**config.mk**
```make
export PLATFORM = ihp-sg13g2
export DESIGN_NAME = pipe_stage_reg
export DESIGN_NICKNAME = d
export VERILOG_FILES = /design/src/rtl/pipe_pkg.sv /design/src/rtl/pipe_stage_reg_ld_reg.sv /design/src/rtl/pipe_stage_reg.sv
export SDC_FILE = /design/constraint.sdc
export NUM_CORES = 1
export LEC_CHECK = 0
export ABC_AREA = 1
export CAP_MARGIN = 30
export CORE_MARGIN = 20
export CORE_UTILIZATION = 45
export CTS_CLUSTER_SIZE = 5
export DETAILED_ROUTE_END_ITERATION = 7
export DONT_BUFFER_PORTS = 1
export GPL_TIMING_DRIVEN = 1
export PLACE_DENSITY = 0.71
export SLEW_MARGIN = 20
export SYNTH_ARGS = -nofsm -noshare
export SYNTH_HDL_FRONTEND = slang
export SYNTH_SLANG_ARGS = --single-unit
export TNS_END_PERCENT = 5
```
**constraint.sdc**
```tcl
create_clock -name CLK -period 1.6 [get_ports CLK]
set_input_delay 0.16 -clock CLK [delete_from_list [all_inputs] [get_ports CLK]]
set_output_delay 0.16 -clock CLK [all_outputs]
set_load 0.05 [all_outputs]
```
**src/rtl/pipe_pkg.sv**
```systemverilog
// Shared types and constants for the pipeline stage register.
package pipe_pkg;

  typedef enum logic [1:0] {
    PS_EMPTY = 2'd0,
    PS_ONE   = 2'd1,
    PS_TWO   = 2'd2
  } ps_state_t;

  localparam int STALL_CNT_W = 16;
  localparam logic [STALL_CNT_W-1:0] STALL_CNT_MAX = 16'hFFFF;

endpackage

```
**src/rtl/pipe_stage_reg_ld_reg.sv**
```systemverilog
// Load-enable register with synchronous active-low reset to a parameterised value.
module ld_reg #(
  parameter int               WIDTH   = 32,
  parameter logic [WIDTH-1:0] RST_VAL = '0
) (
  input  logic             clk,
  input  logic             rst_n,
  input  logic             en,
  input  logic [WIDTH-1:0] d,
  output logic [WIDTH-1:0] q
);

  always_ff @(posedge clk) begin
    if (!rst_n) begin
      q <= RST_VAL;
    end else if (en) begin
      q <= d;
    end
  end

endmodule

```
**src/rtl/pipe_stage_reg.sv**
```systemverilog
// Valid/ready stage register with 2-entry skid: 1-cycle latency, registered in_ready, flush squashes.
// Optional stall counter (out_valid & ~out_ready cycles) enabled by PIPE_REG_STALL_CNT_EN.
module pipe_stage_reg
  import pipe_pkg::*;
#(
  parameter int               WIDTH     = 32,
  parameter logic [WIDTH-1:0] FLUSH_VAL = '0
) (
  input  logic                   CLK,
  input  logic                   RESET,
  input  logic                   in_valid,
  output logic                   in_ready,
  input  logic [WIDTH-1:0]       D,
  input  logic                   flush,
  output logic                   out_valid,
  input  logic                   out_ready,
  output logic [WIDTH-1:0]       Q
`ifdef PIPE_REG_STALL_CNT_EN
  ,
  output logic [STALL_CNT_W-1:0] stall_cnt
`endif
);

  ps_state_t        state;
  ps_state_t        next_state;
  logic             acc;
  logic             rel;
  logic             main_en;
  logic [WIDTH-1:0] main_d;
  logic             skid_en;
  logic [WIDTH-1:0] skid_q;

  assign acc = in_valid & in_ready;
  assign rel = out_valid & out_ready;

  // Flush wins over everything; a same-cycle release has already been seen downstream.
  always_comb begin
    next_state = state;
    main_en    = 1'b0;
    main_d     = D;
    skid_en    = 1'b0;
    if (flush) begin
      next_state = PS_EMPTY;
      main_en    = 1'b1;
      main_d     = FLUSH_VAL;
    end else begin
      case (state)
        PS_EMPTY: begin
          if (acc) begin
            main_en    = 1'b1;
            next_state = PS_ONE;
          end
        end
        PS_ONE: begin
          if (acc && rel) begin
            main_en = 1'b1;
          end else if (acc) begin
            skid_en    = 1'b1;
            next_state = PS_TWO;
          end else if (rel) begin
            next_state = PS_EMPTY;
          end
        end
        PS_TWO: begin
          if (rel) begin
            main_en    = 1'b1;
            main_d     = skid_q;
            next_state = PS_ONE;
          end
        end
        default: next_state = PS_EMPTY;
      endcase
    end
  end

  always_ff @(posedge CLK) begin
    if (!RESET) begin
      state     <= PS_EMPTY;
      out_valid <= 1'b0;
      in_ready  <= 1'b0;
    end else begin
      state     <= next_state;
      out_valid <= (next_state != PS_EMPTY);
      in_ready  <= (next_state != PS_TWO);
    end
  end

  ld_reg #(
    .WIDTH   (WIDTH),
    .RST_VAL (FLUSH_VAL)
  ) u_main (
    .clk   (CLK),
    .rst_n (RESET),
    .en    (main_en),
    .d     (main_d),
    .q     (Q)
  );

  ld_reg #(
    .WIDTH   (WIDTH),
    .RST_VAL ('0)
  ) u_skid (
    .clk   (CLK),
    .rst_n (RESET),
    .en    (skid_en),
    .d     (D),
    .q     (skid_q)
  );

`ifdef PIPE_REG_STALL_CNT_EN
  always_ff @(posedge CLK) begin
    if (!RESET || flush) begin
      stall_cnt <= '0;
    end else if (out_valid && !out_ready && (stall_cnt != STALL_CNT_MAX)) begin
      stall_cnt <= stall_cnt + STALL_CNT_W'(1);
    end
  end
`endif

endmodule

```
=== Word level (Yosys, flattened, before mapping) ===
Cells that the tools add are included.

* Bitwise operators: 2
* Muxes and demuxes: 18
* Equal/unequal tests: 3
* $add $sub $neg: 0
* Order comparisons: 0
* $mul: 0
* Divide/modulo/power cells: 0
* Reduce and logical (&&, ||, !) cells: 3
* Shifts and indexed selects: 0

{| class="wikitable"
|+ Operator list
! kind !! count
|-
| 32-bit 2-to-1 mux || 3
|-
| 2-bit 2-to-1 mux || 6
|-
| 1-bit 2-to-1 mux || 7
|-
| 2-bit one-hot mux with 3 select lines || 1
|-
| 1-bit one-hot mux with 3 select lines || 1
|-
| 1-bit AND || 2
|-
| 2-bit by 1-bit == test with 1-bit output (second input constant) || 1
|-
| 2-bit == test (second input constant) || 1
|-
| 2-bit zero test || 1
|-
| 2-bit != test (second input constant) || 1
|-
| 2-bit nonzero test || 1
|-
| 1-bit logical AND || 1
|}

* Input bits: 37
* Output and inout bits: 34
* Memories kept: 0
* Latch bits: 0
* Bits in read-only memories: 0
* Register bits after elaboration: 68
* Memory bits (writable): 0
* Word-level logic and storage cells: 31

=== Depth between registers and ports, before layout ===
Gate-level depths: netlist of the first run.

* Word-level depth: 7
* Gate-level depth with buffers: 10
* Gate-level depth less buffers: 8

=== Cells and area by module ===
Synthesis of the first run repeated with hierarchy kept, for this count alone.

* Cell total of the unflattened synthesis: 613
* Area, all modules: 8389.8 um^2

{| class="wikitable"
|+ By module, submodules not included
! module !! instances !! cells an instance !! area each (um^2)
|-
| ld_reg || 2 || 237 || 3547.2
|-
| pipe_stage_reg || 1 || 139 || 1295.5
|}

=== Least setup slack after synthesis of the first run ===
Ideal clock, no wire load.

* Path kind: reg-to-reg
* From: register out_valid
* To: register u_main.q[19]
* Slack: 0.447 ns
* Buffers on the path: 2
* Cell stages (with the launch flop): 11
* Data arrival time: 1.033 ns
* Period minus slack after synthesis: 1.153 ns
* Path through: dfrbpq_1 -> nand2_2 -> inv_1 -> nand2_1 -> buf_2 -> buf_4 -> nand2b_1 -> nand2_1 -> nand2_1 -> nand2_1 -> nor2_1

* Longest elaborated chain between the ends: 5

{| class="wikitable"
|+ RTL lines
! item !! line !! source
|-
| start, declared || pipe_stage_reg.sv:15 || <nowiki>output logic out_valid,</nowiki>
|-
| start signal, assigned || pipe_stage_reg.sv:83 || <nowiki>out_valid <= (next_state != PS_EMPTY);</nowiki>
|-
| 1-bit AND * || pipe_stage_reg.sv:34 || <nowiki>assign rel = out_valid & out_ready;</nowiki>
|-
| 1-bit logical AND || pipe_stage_reg.sv:55 || <nowiki>if (acc && rel) begin</nowiki>
|-
| 1-bit 2-to-1 mux || pipe_stage_reg.sv:55 ||
|-
| 1-bit one-hot mux with 3 select lines || pipe_stage_reg.sv:47 || <nowiki>case (state)</nowiki>
|-
| 1-bit 2-to-1 mux || pipe_stage_reg.sv:42 || <nowiki>if (flush) begin</nowiki>
|-
| end signal, assigned || pipe_stage_reg_ld_reg.sv:15 || <nowiki>q <= RST_VAL;</nowiki>
|-
| end signal, assigned || pipe_stage_reg_ld_reg.sv:17 || <nowiki>q <= d;</nowiki>
|-
| end, declared || pipe_stage_reg_ld_reg.sv:10 || <nowiki>output logic [WIDTH-1:0] q</nowiki>
|}

Every way passes the cells marked *; elsewhere a longest branch is shown, timed or not.
A chain may end at the register's enable or synchronous reset.

=== Final worst setup path of the first run ===
* From: register out_valid
* To: register u_main.q[27]

The elaborated chain is that of the path after synthesis.

==> flow_metrics.tcl, run 1 <==
set metrics [dict create \
    taps 0 \
    critPathCaptureType "register" \
    avgSynthCellArea_um2 14.2 \
    grt_max_degree 17 \
    setup_ws_ns 0.259 \
    setup_viol 0 \
    cts_tree "done" \
    wl_per_cell_um 22.4 \
    final_cell_mix "nand2_1 (121), nor2_1 (107), dfrbpq_1 (68), tiehi (68), nand2b_1 (40)" \
    ctsHtreeMaxLevel 4 \
    placed_area_mm2 0.00687 \
    power_switching_share_pct 18.5 \
    synthCells 446 \
    ir_worst_vdd_uv 7130 \
    fin_crit_ns 1.34 \
    die_height_um 159 \
    insertion_delay_ns 0.33 \
    netlist_area_mm2 0.00632 \
    synth-seq-cells 68 \
    synth_top_cell_area_share_pct 52.7 \
    nFillCells 756 \
    min_path_cells 2 \
    die_x_um 159 \
    rsz0062_at_grt "no" \
    synthTopCellsByArea "dfrbpq_1 (53%), nand2_1 (14%), nor2_1 (12%)" \
    cp_max_fo 8 \
    clock_skew_ns 0.00421 \
    drv_fanout 1 \
    hp-class "in -> reg" \
    status "finished, violations left" \
    stdcell_area_mm2 0.00790 \
    globalRoute.totalOverflow 0 \
    period_share_pct 83.8 \
    clkTransAtPathRegs_ns 0.03 \
    fin_nets 618 \
    cts.path.max_buffers 2 \
    cap_violations 0 \
    dr.pass1.iters 4 \
    clockPowerShare_pct 31.8 \
    dp_slack_ns 0.266 \
    start_kind "register" \
    intPower_w 0.00325 \
    drive_gt1_share_pct 4.40 \
    ys.warnings.count 1 \
    die_area_mm2 0.0251 \
    area_growth_pct 25.0 \
    hpwl_um 9720 \
    post_cts_resized 0 \
    port_buffers 0 \
    crit_required_ns 1.82 \
    grt_pass1_vias 3212 \
    reg2reg_depth 7 \
    grt_first_pass_wirelength_um 21100 \
    num_rows 30 \
    ios 71 \
    globalRouteTotalUtil_pct 7.38 \
    wl_metal4_um 119 \
    final_common_cell "nand2_1" \
    ys_seq_area_share_pct 52.7 \
    vias 3035 \
    tns_ns 0 \
    cts_buffers 17 \
    initialDrtViolationCount 133 \
    powerDensity_mw_per_mm2 505 \
    hold_violations 0 \
    wl_metal2_um 7180 \
    dp_cells 527 \
    cts.sinks 68 \
    ys_types 19 \
    final_cells 591 \
    p_leak_nw 375 \
    arrival_ns 1.56 \
    seqPwrFrac_pct 62.4 \
    antenna_found_initial 0 \
    violations "max-fanout violations" \
    synth_largest_area_cell "dfrbpq_1" \
    routed_via_density 5.14 \
    clock.fmax_mhz 746 \
    p_sw_w 0.000738 \
    core_area_mm2 0.0134 \
    drv_slew 0 \
    tightest_slew_ns 0.416 \
    num_antenna_cells 0 \
    totalWireLength_um 13300 \
    gp_congestion 0.508 \
    max_slew_margin_pct 83.4 \
    start_util_pct 47.2 \
    whs_ns 0.0225 \
    cts-root-buf "buf_4" \
    setup.worst_path.class "reg -> reg" \
    combPwrFrac_pct 5.7 \
    metal3_wirelength_um 5960 \
    final_antenna_net_count 0 \
    drc 0 \
]
==> synthesized netlist by cell type <==
cell type	count
nand2b_1	40
nand3_1	5
nor2b_1	6
nor2_1	107
inv_1	14
nand4_1	5
dfrbpq_1	68
nand2_2	5
tiehi	1
nor2_2	1
nand2_1	121
nor3_1	10
buf_4	1
buf_8	1
nor3_2	1
a21oi_1	34
o21ai_1	3
buf_1	10
buf_2	13
==> critical path: stages, from the launching register on <==
cell	delay, ns
dfrbpq_1	0.19
nand2_2	0.09
nand2_2	0.09
nand2_2	0.10
nand3_1	0.37
buf_1	0.23
nor2_1	0.09
nor2_1	0.06
==> layer usage <==
layer   global-route usage [%]  share of wire, %  vias to the layer above
Metal1                       -                 -                     1650
Metal2                    18.0                54                     1361
Metal3                    12.2                45                       24
Metal4                       0              0.90                        0
Metal5                       0                 0                        -
==> registers in the layout, indices dropped and copies added (netlist names) <==
signal and cells:
u_main.q 32, state 2, u_skid.q 32, in_ready 1
out_valid 1
==> worst paths after layout <==
path / from / to / slack, ns
hold / removal: flush / in_ready$_SDFF_PN0_ / 0.02
hold reg to reg: u_skid.q[1]$_SDFFE_PN0P_ / u_skid.q[1]$_SDFFE_PN0P_ / 0.30
setup / recovery: out_valid$_SDFF_PN0_ / u_main.q[27]$_SDFFE_PN0P_ / 0.26
setup reg to reg: out_valid$_SDFF_PN0_ / u_main.q[27]$_SDFFE_PN0P_ / 0.26
==> metrics by stage <==
stage               power [W]  utilization [%]
CTS                   0.00400             59.0
global route          0.00411             59.0
finish                0.00399             59.0
global placement      0.00268             51.3
detailed placement    0.00268             51.3
floorplan             0.00264                -
==> layout make-up <==
cell class,instances,area [um2],area share [%]
inverter,14,76.2,0.964
timing repair buffer,74,864,10.9
sequential,68,3330,42.2
tie,68,494,6.25
clock inverter,12,65.3,0.827
multi-input combinational,338,2680,33.9
clock buffer,17,392,4.96
==> power groups by stage <==
| stage | Combinational [W] | Clock (W) | Sequential, W |
|---|---|---|---|
| finish | 0.000228 | 0.00127 | 0.00249 |
| global route | 0.000256 | 0.00136 | 0.00250 |
| CTS | 0.000225 | 0.00129 | 0.00249 |
| detailed placement | 0.000168 | 0 | 0.00252 |
| global placement | 0.000165 | 0 | 0.00252 |
| floorplan | 0.000133 | 0 | 0.00250 |
==> logic make-up (layout without fill, tap and decap cells) <==
logic type             after synthesis  after routing  share of synthesized area, %
AOI/OAI and AO/OA                   37             37                          5.31
other                                1             68                         0.115
DFF                                 68             68                          52.7
buffers and inverters               39            117                          4.82
and+or+nand+nor                    301            301                          37.1
==> timing repair <==
item	in CTS	in global routing
endpoints found under the hold margin	34	0
hold buffers	35	0
setup buffers	0	0
Power figures use the tool's default switching activity.
==> run 2: changes to the inputs <==
clock period = 1.4 ns   (was 1.6 ns; I/O delays follow)
==> flow_metrics.tcl, run 2 (synthesis gave the netlist of run 1 again) <==
set metrics [dict create \
    max_slew_margin_pct 89.3 \
    globalRoute.totalOverflow 0 \
    drive_gt1_share_pct 6.34 \
    cts.sinks 68 \
    rr_startpoint "state[1]$_SDFF_PN0_" \
    nFillCells 745 \
    clock_skew_ns 0.00335 \
    top_regs "u_main.q x32, u_skid.q x32, state x2" \
    die_area_mm2 0.0251 \
    hpwl_um 9970 \
    num_rows 30 \
    rsz0062_at_grt "yes" \
    core_area_mm2 0.0134 \
    cts.path.max_buffers 2 \
    hold_violations 0 \
    insertion_delay_ns 0.33 \
    intPower_w 0.00372 \
    power_w 0.00457 \
    hp-class "in -> reg" \
    cp_max_fo 6 \
    ctsHtreeMaxLevel 4 \
    period_share_pct 95.4 \
    antenna_found_initial 0 \
    wl_per_cell_um 22.8 \
    arrival_ns 1.54 \
    cts_buffers 17 \
    port_buffers 0 \
    setup_viol 0 \
    grt_pass1_vias 3096 \
    cts-root-buf "buf_4" \
    crit_required_ns 1.61 \
    timing.rr.end "u_skid.q[1]$_SDFFE_PN0P_" \
    crit_end "u_skid.q[1]$_SDFFE_PN0P_" \
    seqPwrFrac_pct 62.3 \
    r2r_setup_slack_ns 0.06 \
    start_kind "register" \
    fin_nets 626 \
    critPathCaptureType "register" \
    p_sw_w 0.000847 \
    clockPowerShare_pct 31.8 \
    final_antenna_net_count 0 \
    taps 0 \
    cap_violations 0 \
    clock.fmax_mhz 748 \
    setup.worst_path.class "reg -> reg" \
    cp-startpoint "state[1]$_SDFF_PN0_" \
    routed_via_density 5.20 \
    grt_max_degree 17 \
    num_antenna_cells 0 \
    reg2reg_depth 6 \
    combPwrFrac_pct 5.9 \
    final_cell_mix "nand2_1 (121), nor2_1 (106), dfrbpq_1 (68), tiehi (68), nand2b_1 (40)" \
    die_height_um 159 \
    dr.pass1.iters 4 \
    die_x_um 159 \
    fin_crit_ns 1.34 \
    start_util_pct 47.2 \
    gp_congestion 0.508 \
    power_switching_share_pct 18.5 \
    area_growth_pct 27.5 \
    tightest_slew_ns 0.268 \
    violations "max-fanout violations" \
    ios 71 \
    drv_slew 0 \
    drc 0 \
    drv_fanout 1 \
    cts_tree "done" \
    p_leak_nw 370 \
    clkTransAtPathRegs_ns 0.03 \
    fin_util_pct 60.2 \
    status "finished, violations left" \
    powerDensity_mw_per_mm2 567 \
    initialDrtViolationCount 160 \
    ir_worst_vdd_uv 7200 \
    final_common_cell "nand2_1" \
    vias 3112 \
    totalWireLength_um 13600 \
    globalRouteTotalUtil_pct 7.44 \
    grt_first_pass_wirelength_um 21000 \
]
run 2: cell types whose count changed in the layout (fill, tap and decap cells not counted), moves of 3 or more:
cell | previous run | this run
dlygate4sd3_1 | 35 | 38
buf_2 | 1 | 8
buf_1 | 37 | 31
buf_8 | 16 | 19
run 2: what timing repair did:
action | in CTS | in global routing
gates resized for setup | 0 | 2
endpoints found under the hold margin | 36 | 0
setup buffers | 0 | 2
hold buffers | 38 | 0
endpoints found under the setup margin | 0 | 13
run 2: layout make-up:
class	instances	area [um2]	share of cell area (%)
multi-input combinational	338	2680	33.3
timing repair buffer	82	1020	12.6
clock inverter	12	65.3	0.810
clock buffer	17	392	4.86
sequential	68	3330	41.3
inverter	14	76.2	0.946
tie	68	494	6.12
run 2: per-stage QoR:
stage                     std cells  worst slack [ns]  setup TNS [ns]  hold slack (ns)  cell area, um2
after global placement          530             0.134               0            0.249            6950
final                           599            0.0640               0           0.0213            8060
after floorplan                 513             0.247               0            0.239            6810
after detailed placement        530             0.119               0            0.252            6950
after CTS                       597             0.100               0          0.00141            8030
after global routing            599           -0.0231         -0.0434          0.00802            8060
run 2: how the worst min path moves through the flow:
stage | start | endpoint | slack (ns) | depth (start not counted)
after global routing | flush | in_ready$_SDFF_PN0_ | 0.008 | 2
after floorplan | RESET | state[1]$_SDFF_PN0_ | 0.24 | 2
after CTS | D[7] | u_main.q[7]$_SDFFE_PN0P_ | 0.001 | 4
after detailed placement | RESET | state[1]$_SDFF_PN0_ | 0.25 | 2
after global placement | RESET | state[1]$_SDFF_PN0_ | 0.25 | 2
final | D[1] | u_main.q[1]$_SDFFE_PN0P_ | 0.02 | 4
run 2: power by group through the flow:
stage               clock network, W  registers, W  logic, W
finish                       0.00145       0.00284  0.000270
global route                 0.00156       0.00285  0.000303
CTS                          0.00149       0.00285  0.000263
detailed placement                 0       0.00288  0.000198
global placement                   0       0.00287  0.000195
floorplan                          0       0.00286  0.000152
run 2: critical path, cell delays in order (launching register included):
cell           delay [ns]
dfrbpq_1             0.21
inv_1                0.06
nand3_1              0.12
nor3_2               0.25
nand2_1              0.10
dlygate4sd3_1        0.40
a21oi_1              0.07
run 2: routing by layer:
layer	wire length, um	global-route usage [%]
Metal2	7260	19.0
Metal3	5890	11.5
Metal4	483	0.232
Metal5	4	0
==> run 3: changes to the inputs <==
clock period = 1.36 ns   (was 1.4 ns; I/O delays follow)
==> flow_metrics.tcl, run 3 (synthesis gave the netlist of run 1 again) <==
set metrics [dict create \
    status "finished, violations left" \
    violations "max-fanout violations" \
    port_buffers 0 \
    cts_buffers 17 \
    critical_path_buf_inv_count 2 \
    die_x_um 159 \
    final_antenna_net_count 0 \
    cp.depth 6 \
    start_util_pct 47.2 \
    r2r_setup_slack_ns 0.04 \
    timing.rr.end "u_skid.q[30]$_SDFFE_PN0P_" \
    globalRoute.totalOverflow 0 \
    crit_required_ns 1.56 \
    rr_startpoint "state[1]$_SDFF_PN0_" \
    final_cells 594 \
    drive_gt1_share_pct 6.40 \
    ios 71 \
    dp_cells 529 \
    fin_crit_ns 1.32 \
    setup.worst_path.class "reg -> reg" \
    powerDensity_mw_per_mm2 590 \
    cap_violations 0 \
    initialDrtViolationCount 163 \
    num_antenna_cells 0 \
    top_regs "u_main.q x32, u_skid.q x32, state x2" \
    power_w 0.00470 \
    cp_max_fo 4 \
    hold_violations 0 \
    ctsHtreeMaxLevel 4 \
    antenna_found_initial 0 \
    area_growth_pct 26.0 \
    setup_viol 0 \
    arrival_ns 1.52 \
    cts_tree "done" \
    cts.sinks 68 \
    dp_slack_ns 0.0917 \
    insertion_delay_ns 0.33 \
    start_kind "register" \
    clock.fmax_mhz 759 \
    setup_ws_ns 0.0418 \
    dr.pass1.iters 4 \
    core_area_mm2 0.0134 \
    vias 3062 \
    hp-class "in -> reg" \
    totalWireLength_um 13400 \
    cts.path.max_buffers 2 \
    gp_congestion 0.508 \
    path_cells "inv_1 -> nand3_1 -> nor3_2 -> nand2_1 -> dlygate4sd3_1 -> a21oi_1" \
    hpwl_um 10000 \
    die_height_um 159 \
    clkTransAtPathRegs_ns 0.03 \
    globalRouteTotalUtil_pct 7.29 \
    cp-startpoint "state[1]$_SDFF_PN0_" \
    tns_ns 0 \
    period_share_pct 96.9 \
    final_common_cell "nand2_1" \
    drc 0 \
    final_cell_mix "nand2_1 (121), nor2_1 (105), dfrbpq_1 (68), tiehi (68), nand2b_1 (40)" \
    grt_max_degree 17 \
    cts-root-buf "buf_4" \
    ir_worst_vdd_uv 6640 \
    p_leak_nw 377 \
    rsz0062_at_grt "yes" \
    wl_per_cell_um 22.5 \
    crit_end "u_skid.q[30]$_SDFFE_PN0P_" \
    clock_skew_ns 0.00746 \
    num_rows 30 \
    grt_first_pass_wirelength_um 20600 \
    fin_nets 621 \
    reg2reg_depth 6 \
    critPathCaptureType "register" \
    drv_fanout 1 \
    drv_slew 0 \
    max_slew_margin_pct 84.2 \
    taps 0 \
    path_delay_family "buffers and inverters" \
    cts_setup_buffers 0 \
    slowest_stage "dlygate4sd3_1" \
    die_area_mm2 0.0251 \
    slowest_delay_ns 0.40 \
    tightest_slew_ns 0.397 \
    grt_pass1_vias 3079 \
    routed_via_density 5.15 \
]
run 3: layout make-up:
cell class,count,area [um2]
Tie cell,68,494
Fill cell,734,5420
Multi-Input combinational cell,338,2690
Sequential cell,68,3330
Clock inverter,12,65.3
Clock buffer,17,392
Timing Repair Buffer,77,924
Inverter,14,76.2
run 3: how the worst min path moves through the flow:
stage | from | end | slack, ns | cells after the start
finish | D[10] | u_main.q[10]$_SDFFE_PN0P_ | 0.01 | 4
global route | D[9] | u_main.q[9]$_SDFFE_PN0P_ | 0.003 | 4
CTS | D[10] | u_main.q[10]$_SDFFE_PN0P_ | 0.002 | 4
detailed placement | RESET | state[1]$_SDFF_PN0_ | 0.25 | 2
global placement | RESET | state[1]$_SDFF_PN0_ | 0.24 | 2
floorplan | RESET | state[1]$_SDFF_PN0_ | 0.24 | 2
run 3: metrics by stage:
stage | instance area, um2 | util [%] | hold WS (ns)
2_1_floorplan | 6810 | - | 0.235
3_3_place_gp | 6910 | 51.6 | 0.244
3_5_place_dp | 6910 | 51.6 | 0.250
4_1_cts | 7940 | 59.3 | 0.00219
5_1_grt | 7970 | 59.5 | 0.00262
6_report | 7970 | 59.5 | 0.0126
run 3: timing repair:
item,CTS,global route
resized for setup,0,3
hold endpoints to repair,34,1
endpoints found under the setup margin,0,30
hold buffers,35,1
run 3: tightest hold or removal path: stages:
cell,delay [ns]
nor2_1,0.05
nor3_1,0.04
nor2_1,0.05
nor2b_1,0.04
run 3: metal layers:
layer	wire length (um)	track usage, %	up-vias
Metal4	226	0.143	2
Metal3	5650	11.1	51
Metal1	-	-	1659
Metal5	7	0	-
Metal2	7510	18.8	1350
run 3: where the power goes:
part	switching (W)	internal, W
Combinational	0.000147	0.000125
Sequential	0.000140	0.00279
Clock	0.000590	0.000912
Total	0.000877	0.00383
